==> config.mk <==
export PLATFORM = ihp-sg13g2
export DESIGN_NAME = uart_tx_arbiter
export DESIGN_NICKNAME = d
export VERILOG_FILES = /design/src/rtl/uart_arb_pkg.sv /design/src/rtl/uart_tx_arbiter_rr_pick.sv /design/src/rtl/uart_tx_arbiter.sv
export SDC_FILE = /design/constraint.sdc
export NUM_CORES = 1
export LEC_CHECK = 0
export BUFFER_PORTS_ARGS = -buffer_cell sg13g2_buf_2
export CAP_MARGIN = 40
export CELL_PAD_IN_SITES_DETAIL_PLACEMENT = 0
export CELL_PAD_IN_SITES_GLOBAL_PLACEMENT = 2
export CORE_AREA = 30 30 143 146
export DETAILED_ROUTE_END_ITERATION = 8
export DIE_AREA = 0 0 173 176
export HOLD_SLACK_MARGIN = 0.15
export PLACE_DENSITY = 0.8
export SETUP_SLACK_MARGIN = 0.1
export SLEW_MARGIN = 20
export SYNTH_ARGS = -nofsm -noshare
export SYNTH_HDL_FRONTEND = slang
export SYNTH_SLANG_ARGS = --single-unit
==> constraint.sdc <==
create_clock -name clk -period 1.3 [get_ports clk]
set_clock_uncertainty 0.1 [all_clocks]
set_input_delay 0.065 -clock clk [delete_from_list [all_inputs] [get_ports clk]]
set_output_delay 0.065 -clock clk [all_outputs]
set_load 0.05 [all_outputs]
==> src/rtl/uart_arb_pkg.sv <==
// Shared types and default parameters for the UART transmit arbiter.
// The state type is exported so debug logic and benches can decode Arb_state_out.
package uart_arb_pkg;

  typedef enum logic [2:0] {
    IDLE      = 3'd0,
    LOAD      = 3'd1,
    SEND      = 3'd2,
    WAIT_STOP = 3'd3,
    WAIT_END  = 3'd4,
    DONE      = 3'd5
  } arb_state_t;

  localparam int DEF_N_REQ       = 4;
  localparam int DEF_TIMEOUT_CYC = 65535;

endpackage

==> src/rtl/uart_tx_arbiter_rr_pick.sv <==
// Combinational round-robin picker: returns the first requesting index at or
// after ptr_i, wrapping from N_REQ-1 back to 0.
module rr_pick #(
  parameter int N_REQ = 4,
  parameter int IW    = $clog2(N_REQ)
) (
  input  logic [N_REQ-1:0] req_i,
  input  logic [IW-1:0]    ptr_i,
  output logic [IW-1:0]    win_o,
  output logic             valid_o
);

  logic [IW-1:0] idx;

  // Scan from the farthest candidate down so the nearest one is written last.
  always_comb begin
    win_o   = '0;
    valid_o = 1'b0;
    idx     = '0;
    for (int i = N_REQ - 1; i >= 0; i--) begin
      idx = IW'((int'(ptr_i) + i) % N_REQ);
      if (req_i[idx]) begin
        win_o   = idx;
        valid_o = 1'b1;
      end
    end
  end

endmodule

==> src/rtl/uart_tx_arbiter.sv <==
// Round-robin arbiter sharing one UART transmitter between N_REQ byte sources.
// Handshake: req_i is a level held until done_o; the winner sees grant_o for the whole frame.
module uart_tx_arbiter
  import uart_arb_pkg::*;
#(
  parameter int N_REQ       = DEF_N_REQ,
  parameter int DATA_WIDTH  = 8,
  parameter int TIMEOUT_CYC = DEF_TIMEOUT_CYC
) (
  input  logic                        clk,
  input  logic                        rst,
  input  logic [N_REQ-1:0]            req_i,
  input  logic [N_REQ*DATA_WIDTH-1:0] data_i,
  output logic [N_REQ-1:0]            grant_o,
  output logic [N_REQ-1:0]            done_o,
  output logic                        err_o,
  output logic                        busy_o,
  output logic                        tx_send,
  output logic [DATA_WIDTH-1:0]       Tx_Data,
  input  logic                        tx_fsm_in_STOP_S,
  output arb_state_t                  Arb_state_out
);

  localparam int IW  = $clog2(N_REQ);
  localparam int WDW = $clog2(TIMEOUT_CYC + 1);

  arb_state_t            state_q, state_d;
  logic [IW-1:0]         win_q, win_d;
  logic [IW-1:0]         rr_ptr_q, rr_ptr_d;
  logic [WDW-1:0]        wd_q, wd_d;
  logic [N_REQ-1:0]      grant_q, grant_d;
  logic [N_REQ-1:0]      done_q, done_d;
  logic                  err_q, err_d;
  logic                  busy_q, busy_d;
  logic                  send_q, send_d;
  logic [DATA_WIDTH-1:0] txd_q, txd_d;

  logic [IW-1:0]         pick_win;
  logic                  pick_valid;
  logic [IW-1:0]         rr_next;
  logic [DATA_WIDTH-1:0] data_arr [N_REQ];

  for (genvar k = 0; k < N_REQ; k++) begin : g_unpack
    assign data_arr[k] = data_i[k*DATA_WIDTH +: DATA_WIDTH];
  end

  rr_pick #(.N_REQ(N_REQ), .IW(IW)) u_pick (
    .req_i   (req_i),
    .ptr_i   (rr_ptr_q),
    .win_o   (pick_win),
    .valid_o (pick_valid)
  );

  assign rr_next = (win_q == IW'(N_REQ - 1)) ? '0 : win_q + 1'b1;

  always_comb begin
    state_d  = state_q;
    win_d    = win_q;
    rr_ptr_d = rr_ptr_q;
    wd_d     = wd_q;
    grant_d  = grant_q;
    txd_d    = txd_q;
    done_d   = '0;
    err_d    = 1'b0;
    send_d   = 1'b0;
    case (state_q)
      IDLE: if (pick_valid) begin
        win_d           = pick_win;
        grant_d         = '0;
        grant_d[pick_win] = 1'b1;
        state_d         = LOAD;
      end
      LOAD: begin
        txd_d   = data_arr[win_q];
        send_d  = 1'b1;
        wd_d    = '0;
        state_d = SEND;
      end
      SEND:      state_d = WAIT_STOP;
      WAIT_STOP: if (tx_fsm_in_STOP_S) state_d = WAIT_END;
      WAIT_END: if (!tx_fsm_in_STOP_S) begin
        done_d   = grant_q;
        grant_d  = '0;
        rr_ptr_d = rr_next;
        state_d  = DONE;
      end
      DONE:    state_d = IDLE;
      default: state_d = IDLE;
    endcase
    // The watchdog spans SEND through WAIT_END and overrides normal completion.
    if (state_q == SEND || state_q == WAIT_STOP || state_q == WAIT_END) begin
      if (wd_q == WDW'(TIMEOUT_CYC - 1)) begin
        state_d  = IDLE;
        err_d    = 1'b1;
        done_d   = '0;
        grant_d  = '0;
        rr_ptr_d = rr_next;
      end else begin
        wd_d = wd_q + 1'b1;
      end
    end
    busy_d = (state_d != IDLE);
  end

  always_ff @(posedge clk) begin
    if (rst) begin
      state_q  <= IDLE;
      win_q    <= '0;
      rr_ptr_q <= '0;
      wd_q     <= '0;
      grant_q  <= '0;
      done_q   <= '0;
      err_q    <= 1'b0;
      busy_q   <= 1'b0;
      send_q   <= 1'b0;
      txd_q    <= '0;
    end else begin
      state_q  <= state_d;
      win_q    <= win_d;
      rr_ptr_q <= rr_ptr_d;
      wd_q     <= wd_d;
      grant_q  <= grant_d;
      done_q   <= done_d;
      err_q    <= err_d;
      busy_q   <= busy_d;
      send_q   <= send_d;
      txd_q    <= txd_d;
    end
  end

  assign grant_o       = grant_q;
  assign done_o        = done_q;
  assign err_o         = err_q;
  assign busy_o        = busy_q;
  assign tx_send       = send_q;
  assign Tx_Data       = txd_q;
  assign Arb_state_out = state_q;

endmodule

==> key figures, run 1 <==
Run status
  – Status: finished, final reports clean

Timing
  – Max-slew violations: 0
  – Hold Violations, Final: 0
  – Max-fanout violation count: 0
  – # setup viols final: 0
  – RSZ-0062 raised after global routing: yes
  – Fin worst setup slack: 0.09144 ns
  – Relative slew margins: 89.61%
  – Min Tclk post-route: 1.209 ns
  – Slew @ Worst Pin: 0.2606 ns
  – Period utilization: 92.97%
  – Fmax: 827.4 MHz

Cells and area
  – Post-Layout Cell Count: 446
  – Non-Filler Cell Area, Final: 0.006269 mm^2
  – # diodes: 0
  – Area added between synthesis and finish: 44.74%
  – Filler cells: 752
  – Commonest non-fill, non-tap cell in the layout: buf_2
  – Share of cells above drive strength 1: 24.89%
  – Nets: 480
  – Most frequent cells in the layout: buf_2, tiehi, dfrbpq_1, dlygate4sd3_1, buf_1

Synthesis
  – Yosys reg bits: 42
  – Mean post-synth cell area: 16.66 um^2
  – Mapped Area: 0.004331 mm^2
  – Synth cell types: 35
  – Cells after Synth: 260
  – Sequential-to-total area share from yosys stat: 47.51%
  – Yosys Warn Count: 1

Drt
  – DRT iter0 DRCs: 56
  – Drt pass-1 iters: 4
  – Total wire length: 11.17 mm
  – Antenna-violating nets left: 0
  – Vias post-DR: 2422
  – DR vias/cell: 5.430
  – DR WL/cell: 25.03 um
  – Drt drc: 0

Setup path
  – Reg2Reg Setup Slack: 0.09 ns
  – Startpoint Class: register
  – CP Data Arrival Time: 1.23 ns
  – Crit-path cells: and4_1 > nand2_2 > nor4_2 > buf_2 > o21ai_1 > and2_1
  – Top delay family on crit path: simple AND/OR/NAND/NOR gates
  – CP max-delay cell: dfrbpq_1
  – Req. time, crit path: 1.32 ns
  – Register-to-Register Path Depth: 6
  – CP bufs+invs: 1
  – Worst R2R End: busy_o
  – CP max FO: 4
  – RR Startpoint: wd_q[10]
  – CP Class: reg -> reg
  – CP max stage delay: 0.21 ns
  – Worst setup EP type: register

Power
  – Sequential cell fraction of total power: 59.6%
  – Leak Pwr: 438.8 nW
  – Logic pwr share: 21.3%
  – Sw Ratio: 22.99%
  – Clk network pwr share: 19.1%
  – Pint: 2.407 mW
  – PD cells: 498.7 mW/mm^2
  – Switching power: 0.7188 mW
  – Worst vdd ir: 5.317 mV

Min path
  – Hold crit path type: in -> reg
  – Hold path start: req_i[2]
  – Hold path depth: 5
  – Hold worst-path end: grant_o[3]

Placement
  – Area after DPL: 0.005347 mm^2
  – Number of port buffers: 60
  – Placed Cells: 385
  – Post-Place Setup Slack: 0.02034 ns
  – HPWL after detailed placement: 8.228 mm
  – GPL Wtd Cong: 0.5448

Flow run
  – Max-Cap Viols: 0

Die
  – Die area: 0.03045 mm^2
  – Core Region: 0.01274 mm^2
  – # Taps: 0
  – Initial Util: 34.00%
  – Die height: 176 um
  – Row count: 30
  – # IOs: 61
  – Die Span X: 173 um

Clocking
  – Insertion delay to the later sink of the worst-skew pair: 0.23 ns
  – Htree depth: 3
  – Clock buffer depth: 2
  – Clock Sink Count: 42
  – CTS clk-pin slew, worst paths: 0.05 ns
  – CTS Buf Count: 9
  – Clock root buffer: buf_4
  – CTS tree: done

Global routing
  – First-pass GRT wire length: 17.16 mm
  – Initial antenna violation count: 0
  – Vias in the first global route: 2526
  – Pin count of the biggest net entering global routing: 9
  – Global Route Usage Sum: 5.008%
  – Grt ovf: 0
-- worst reg2reg max path: cells and delay by family (launching register included) --
| family | cells | stage delay (ns) |
|---|---|---|
| flip-flops | 1 | 0.21 |
| AO/OA/AOI/OAI | 1 | 0.07 |
| buffers and inverters | 1 | 0.15 |
| AND/OR/NAND/NOR | 4 | 0.57 |
-- state kept, by name, indices dropped and copies added, names as in the netlist --
name           cells
wd_q              16
Tx_Data            8
done_o             4
grant_o            4
Arb_state_out      3
rr_ptr_q           2
win_q              2
busy_o             1
err_o              1
tx_send            1
-- synthesized netlist by cell type --
library cell  count  area, um^2
a221oi_1          1       14.52
nand3_1          12       108.9
xor2_1            1       14.52
buf_2             2       18.14
dfrbpq_1         42        2058
nand2_2           1       10.89
nor2b_2           1       12.70
buf_1             8       58.06
a22oi_1           1       10.85
nor2_1           15       108.9
or3_1             1       12.70
nor4_1            4       43.55
xnor2_1           3       43.55
mux4_1            8       304.8
inv_1             6       32.66
buf_4             4       58.06
a21oi_2           1       14.52
nand3b_1          4       50.80
buf_8             1       23.59
nand2b_2          1       14.52
a21oi_1          30       272.2
a21o_1            2       25.40
nor2_2            1       10.89
tiehi             1       7.258
nand4_1          10       108.9
or2_2             1       10.89
or2_1             6       54.43
nand2b_1          4       36.29
and4_1            3       43.55
nor3_1            8       72.58
nor2b_1           8       72.58
o21ai_1          22       199.6
nand2_1          34       246.8
and2_1           10       90.72
nor4_2            3       65.32
-- final cells by class --
| class | count | area, um^2 | share of cell area, % |
|---|---|---|---|
| multi-input combinational | 196 | 2146 | 34.24 |
| sequential | 42 | 2065 | 32.94 |
| timing repair buffer | 144 | 1550 | 24.72 |
| inverter | 6 | 32.66 | 0.5210 |
| tie | 42 | 304.8 | 4.863 |
| clock buffer | 10 | 137.9 | 2.200 |
| clock inverter | 6 | 32.66 | 0.5210 |
-- timing repair --
item                                   in CTS  in global routing
pin swaps                                  15                 20
setup buffers                               5                  2
endpoints found under the hold margin      26                  7
setup endpoints to repair                  27                 35
hold buffers                               36                  2
gates resized for setup                     5                 15
-- per-layer routing --
| layer | global-route usage (%) | share of wire (%) | routed length (um) | vias up |
|---|---|---|---|---|
| Metal3 | 7.525 | 42 | 4728 | 35 |
| Metal5 | 0 | 0 | 0 | - |
| Metal4 | 0 | 1.5 | 163 | 0 |
| Metal2 | 13.18 | 56 | 6272 | 1102 |
| Metal1 | - | - | - | 1285 |
-- cells by family (layout without fill, tap and decap cells) --
logic type	count (synthesis)	count (layout)	share of synthesized area [%]
AO/OA/AOI/OAI	57	57	12.40
buffers and inverters	21	166	4.399
AND/OR/NAND/NOR	127	127	27.15
flip-flops	42	42	47.51
multiplexers	8	8	7.038
other	1	42	0.1676
XOR/XNOR	4	4	1.341
-- worst max path at each step --
| stage | from | endpoint | slack, ns | depth (start not counted) |
|---|---|---|---|---|
| after detailed placement | wd_q[6] | busy_o | 0.02 | 6 |
| final | wd_q[10] | busy_o | 0.09 | 6 |
| after global routing | wd_q[7] | rr_ptr_q[1] | -0.006 | 7 |
| after global placement | wd_q[6] | busy_o | 0.04 | 6 |
| after floorplan | wd_q[8] | wd_q[10] | 0.11 | 6 |
| after CTS | wd_q[5] | busy_o | 0.07 | 6 |
-- stage by stage --
step	total power [mW]	utilization [%]	setup TNS (ns)	hold WS, ns
floorplan	2.264	-	0	0.09380
global placement	2.469	41.98	0	0.1762
detailed placement	2.471	41.98	0	0.1776
CTS	3.138	48.35	0	0.04320
global route	3.272	49.22	-0.01228	0.1798
finish	3.127	49.22	0	0.1684
-- power groups by stage --
stage | combinational [mW] | sequential, mW | clock, mW
floorplan | 0.283 | 1.98 | 0
global placement | 0.583 | 1.89 | 0
detailed placement | 0.584 | 1.89 | 0
CTS | 0.654 | 1.86 | 0.622
global route | 0.731 | 1.87 | 0.676
finish | 0.665 | 1.86 | 0.598
(Power assumes the default switching activity.)
==> run 2: changes to the inputs <==
--- a/config.mk
+++ b/config.mk
@@ -13,6 +13,7 @@
 export DETAILED_ROUTE_END_ITERATION = 8
 export DIE_AREA = 0 0 173 176
 export HOLD_SLACK_MARGIN = 0.15
+export MAX_ROUTING_LAYER = Metal4
 export PLACE_DENSITY = 0.8
 export SETUP_SLACK_MARGIN = 0.1
 export SLEW_MARGIN = 20
==> key figures, run 2 (synthesis gave the netlist of run 1 again) <==
Run status
  – Status: finished, final reports clean

Die
  – Initial Util: 34.00%
  – # Taps: 0
  – Die height: 176 um
  – Die area: 0.03045 mm^2
  – # IOs: 61
  – Row count: 30
  – Core Region: 0.01274 mm^2
  – Die Span X: 173 um

Cells and area
  – Most frequent cells in the layout: buf_2, tiehi, dfrbpq_1, dlygate4sd3_1, buf_1
  – Multi-input gate area: 0.002146 mm^2
  – Commonest non-fill, non-tap cell in the layout: buf_2
  – Share of cells above drive strength 1: 24.89%
  – Fin util: 49.22%
  – Filler cells: 752
  – Reg area: 0.002065 mm^2
  – Non-Filler Cell Area, Final: 0.006269 mm^2
  – Max FFs per register: 16
  – # diodes: 0
  – Nets: 480
  – Area added between synthesis and finish: 44.74%
  – Biggest register: wd_q

Drt
  – Drt drc: 0
  – Drt pass-1 iters: 4
  – Metal2 wire length: 6.283 mm
  – Metal3 WL: 4.746 mm
  – DRT iter0 DRCs: 73
  – Total wire length: 11.18 mm
  – Vias post-DR: 2436
  – Antenna-violating nets left: 0
  – Length of routed Metal4 wiring: 146 um
  – DR vias/cell: 5.462
  – DR WL/cell: 25.06 um

Clocking
  – CTS tree: done
  – Htree depth: 3
  – Clock root buffer: buf_4
  – Insertion delay to the later sink of the worst-skew pair: 0.23 ns
  – CTS clk-pin slew, worst paths: 0.05 ns
  – Clock Sink Count: 42
  – CTS Buf Count: 9
  – Clock buffer depth: 2

Placement
  – Number of port buffers: 60
  – Post-Place Setup Slack: 0.02034 ns
  – GPL Wtd Cong: 0.6793
  – HPWL after detailed placement: 8.228 mm
  – Area after DPL: 0.005347 mm^2

Power
  – Logic pwr share: 21.3%
  – Sequential cell fraction of total power: 59.6%
  – Clk network pwr share: 19.1%
  – PD cells: 499.2 mW/mm^2
  – Leak Pwr: 438.8 nW
  – Worst vdd ir: 5.326 mV
  – Switching power: 0.7215 mW
  – Pwr Total: 3.129 mW
  – Sw Ratio: 23.06%
  – Pint: 2.407 mW

Global routing
  – Vias in the first global route: 2550
  – Global Route Usage Sum: 6.965%
  – Grt ovf: 0
  – First-pass GRT wire length: 17.17 mm
  – Initial antenna violation count: 0
  – Pin count of the biggest net entering global routing: 9

Timing
  – Slew @ Worst Pin: 0.2603 ns
  – Max-fanout violation count: 0
  – Hold Violations, Final: 0
  – Fmax: 814.2 MHz
  – RSZ-0062 raised after global routing: yes
  – Period utilization: 94.48%
  – # setup viols final: 0
  – Fin worst setup slack: 0.07173 ns
  – Max-slew violations: 0
  – Relative slew margins: 89.62%
  – Min Tclk post-route: 1.228 ns

Setup path
  – Top delay family on crit path: simple AND/OR/NAND/NOR gates
  – CP bufs+invs: 1
  – RR Startpoint: wd_q[10]
  – Worst setup EP type: register
  – CP max-delay cell: dfrbpq_1
  – CP max stage delay: 0.21 ns
  – Register-to-Register Path Depth: 6
  – Req. time, crit path: 1.32 ns
  – Startpoint Class: register
  – Worst R2R End: busy_o
  – Reg2Reg Setup Slack: 0.07 ns
  – CP Class: reg -> reg
  – CP max FO: 4
  – Crit-path cells: and4_1 > nand2_2 > nor4_2 > buf_2 > o21ai_1 > and2_1
  – CP Data Arrival Time: 1.25 ns

Flow run
  – Max-Cap Viols: 0

Min path
  – Hold worst-path end: grant_o[3]
  – Hold path start: req_i[2]
  – Hold crit path type: in -> reg
  – Hold path depth: 5
==> run 2: cell counts in the layout (fill, tap and decap cells not counted) <==
No cell type changed its count.
==> run 2: layout make-up <==
class                   count  share of cell area [%]
multi-input cells         196                   34.24
flip-flops and latches     42                   32.94
repair buffers            144                   24.72
tie cells                  42                   4.863
clock buffers              10                   2.200
clock inverters             6                  0.5210
inverters                   6                  0.5210
==> run 2: worst max-delay path by stage <==
stage	startpoint	to	slack, ns	cells after the start
floorplan	wd_q[8]	wd_q[10]	0.11	6
global placement	wd_q[6]	busy_o	0.04	6
detailed placement	wd_q[6]	busy_o	0.02	6
CTS	wd_q[5]	busy_o	0.07	6
global route	wd_q[7]	rr_ptr_q[1]	-0.006	7
finish	wd_q[10]	busy_o	0.07	6
==> run 2: metal layers <==
| metal | part of all wire [%] | track usage (%) | vias to the layer above |
|---|---|---|---|
| Metal2 | 56 | 13.17 | 1122 |
| Metal4 | 1.3 | 0 | 0 |
| Metal3 | 42 | 7.548 | 26 |
| Metal5 | 0 | - | - |
| Metal1 | - | - | 1288 |
==> run 2: power groups by stage <==
stage               clock network, mW  logic (mW)  registers, mW
global placement                    0       0.583           1.89
global route                    0.676       0.731           1.87
CTS                             0.622       0.654           1.86
floorplan                           0       0.283           1.98
finish                          0.599       0.666           1.86
detailed placement                  0       0.584           1.89
==> run 2: what timing repair did <==
action | in CTS | in global routing
setup buffers | 5 | 2
hold buffers | 36 | 2
gates resized for setup | 5 | 15
pin swaps | 15 | 20
endpoints found under the setup margin | 27 | 35
hold endpoints to repair | 26 | 7
==> run 2: worst min-delay path: stages <==
cell	delay [ns]
buf_2	0.07
a221oi_1	0.12
nor2b_1	0.09
nand3_1	0.06
a21oi_1	0.05
==> run 2: metrics by stage <==
stage | hold slack, ns | TNS (ns) | cells
3_5_place_dp | 0.1776 | 0 | 385
5_1_grt | 0.1797 | -0.01275 | 446
4_1_cts | 0.04320 | 0 | 442
6_report | 0.1695 | 0 | 446
3_3_place_gp | 0.1762 | 0 | 385
2_1_floorplan | 0.09380 | 0 | 301
==> run 3: changes to the inputs <==
--- a/config.mk
+++ b/config.mk
@@ -15,6 +15,7 @@
 export HOLD_SLACK_MARGIN = 0.15
 export MAX_ROUTING_LAYER = Metal4
 export PLACE_DENSITY = 0.8
+export RECOVER_POWER = 25
 export SETUP_SLACK_MARGIN = 0.1
 export SLEW_MARGIN = 20
 export SYNTH_ARGS = -nofsm -noshare
==> key figures, run 3 (synthesis gave the netlist of run 1 again) <==
Timing
  – Max-fanout violation count: 0
  – # setup viols final: 0
  – Relative slew margins: 89.14%
  – Period utilization: 93.84%
  – Fmax: 819.7 MHz
  – Max-slew violations: 0
  – Min Tclk post-route: 1.220 ns
  – Fin worst setup slack: 0.08003 ns
  – Hold slack final: 0.1698 ns
  – Hold Violations, Final: 0
  – Slew @ Worst Pin: 0.2722 ns
  – RSZ-0062 raised after global routing: yes

Power
  – PD cells: 499.7 mW/mm^2
  – Leak Pwr: 437.5 nW
  – Worst vdd ir: 5.311 mV

Die
  – Initial Util: 34.00%
  – # Taps: 0
  – Die Span X: 173 um
  – Row count: 30
  – # IOs: 61
  – Core Region: 0.01274 mm^2
  – Die area: 0.03045 mm^2
  – Die height: 176 um

Clocking
  – Insertion delay to the later sink of the worst-skew pair: 0.23 ns
  – Htree depth: 3
  – CTS Buf Count: 9
  – CTS tree: done
  – Clock buffer depth: 2
  – Clock Sink Count: 42
  – Clock root buffer: buf_4
  – CTS clk-pin slew, worst paths: 0.05 ns

Global routing
  – Vias in the first global route: 2550
  – Grt ovf: 0
  – First-pass GRT wire length: 17.17 mm
  – Pin count of the biggest net entering global routing: 9
  – Global Route Usage Sum: 6.965%
  – Initial antenna violation count: 0

Cells and area
  – Commonest non-fill, non-tap cell in the layout: buf_2
  – Most frequent cells in the layout: buf_2, buf_1, tiehi
  – Post-Layout Cell Count: 446
  – # diodes: 0
  – Area added between synthesis and finish: 44.16%
  – Multi-input gate area: 0.002146 mm^2
  – Share of cells above drive strength 1: 21.75%
  – Biggest register: wd_q
  – Reg area: 0.002065 mm^2
  – Max FFs per register: 16
  – Nets: 480
  – Fin util: 49.02%
  – Filler cells: 764

Setup path
  – CP Data Arrival Time: 1.24 ns
  – Top delay family on crit path: simple AND/OR/NAND/NOR gates
  – CP max-delay cell: dfrbpq_1
  – CP max FO: 4
  – CP Class: reg -> reg
  – Req. time, crit path: 1.32 ns
  – Worst setup EP type: register
  – Crit-path cells: and4_1 > nand2_2 > nor4_2 > buf_2 > o21ai_1 > and2_1
  – CP max stage delay: 0.21 ns
  – Startpoint Class: register
  – CP bufs+invs: 1

Drt
  – Antenna-violating nets left: 0
  – Drt pass-1 iters: 4
  – Drt drc: 0
  – DR WL/cell: 25.03 um
  – DRT iter0 DRCs: 65
  – Total wire length: 11.16 mm
  – Vias post-DR: 2436
  – DR vias/cell: 5.462

Placement
  – Number of port buffers: 60
  – Post-Place Setup Slack: 0.02034 ns
  – Placed Cells: 385
  – GPL Wtd Cong: 0.6793
  – HPWL after detailed placement: 8.228 mm

Min path
  – Hold crit path type: in -> reg

Run status
  – Status: finished, final reports clean

Flow run
  – Max-Cap Viols: 0
run 3: cell count changes in the layout (fill, tap and decap cells not counted):
cell | before | now
buf_2 | 71 | 57
buf_1 | 33 | 47
run 3: metal layers:
layer   share of wire, %  wire length, um  vias up  GRT usage, %
Metal5                 0                0        -             -
Metal4               1.5              173        0             0
Metal3                42             4736       29         7.548
Metal2                56             6252     1122         13.17
Metal1                 -                -     1285             -
run 3: what timing repair did:
| action | CTS | global route |
|---|---|---|
| resized for setup | 5 | 15 |
| endpoints found under the setup margin | 27 | 35 |
| setup buffers | 5 | 2 |
| pin swaps | 15 | 20 |
| endpoints found under the hold margin | 26 | 7 |
| hold buffers | 36 | 2 |
run 3: worst reg2reg max path: cells and delay by family (launching register included):
kind                   cells  stage delay (ns)
buffers and inverters      1             0.15
AND/OR/NAND/NOR            4             0.56
flip-flops                 1             0.21
AO/OA/AOI/OAI              1             0.07
run 3: final timing paths:
check	startpoint	end	slack, ns	cells past startpoint
setup / recovery	wd_q[10]	busy_o	0.08	6
hold / removal	req_i[2]	grant_o[3]	0.17	5
setup reg to reg	wd_q[10]	busy_o	0.08	6
hold reg to reg	grant_o[2]	done_o[2]	0.19	1
run 3: area by class of cell:
type / instances / share of cell area, %
Multi-Input combinational cell: 196 / 34.38
Sequential cell: 42 / 33.07
Timing Repair Buffer: 144 / 24.41
Tie cell: 42 / 4.882
Clock buffer: 10 / 2.209
Clock inverter: 6 / 0.5231
Inverter: 6 / 0.5231
run 3: power breakdown:
| group | internal (mW) | switching (mW) | total, mW |
|---|---|---|---|
| clock network | 0.277 | 0.320 | 0.598 |
| registers | 1.84 | 0.0268 | 1.86 |
| logic | 0.286 | 0.372 | 0.659 |
| total | 2.40 | 0.719 | 3.12 |
run 3: metrics by stage:
stage               instance area (um^2)  TNS [ns]  power (mW)
floorplan                           4636         0       2.264
global placement                    5347         0       2.469
detailed placement                  5347         0       2.471
CTS                                 6158         0       3.138
global route                        6243  -0.01275       3.264
finish                              6243         0       3.120
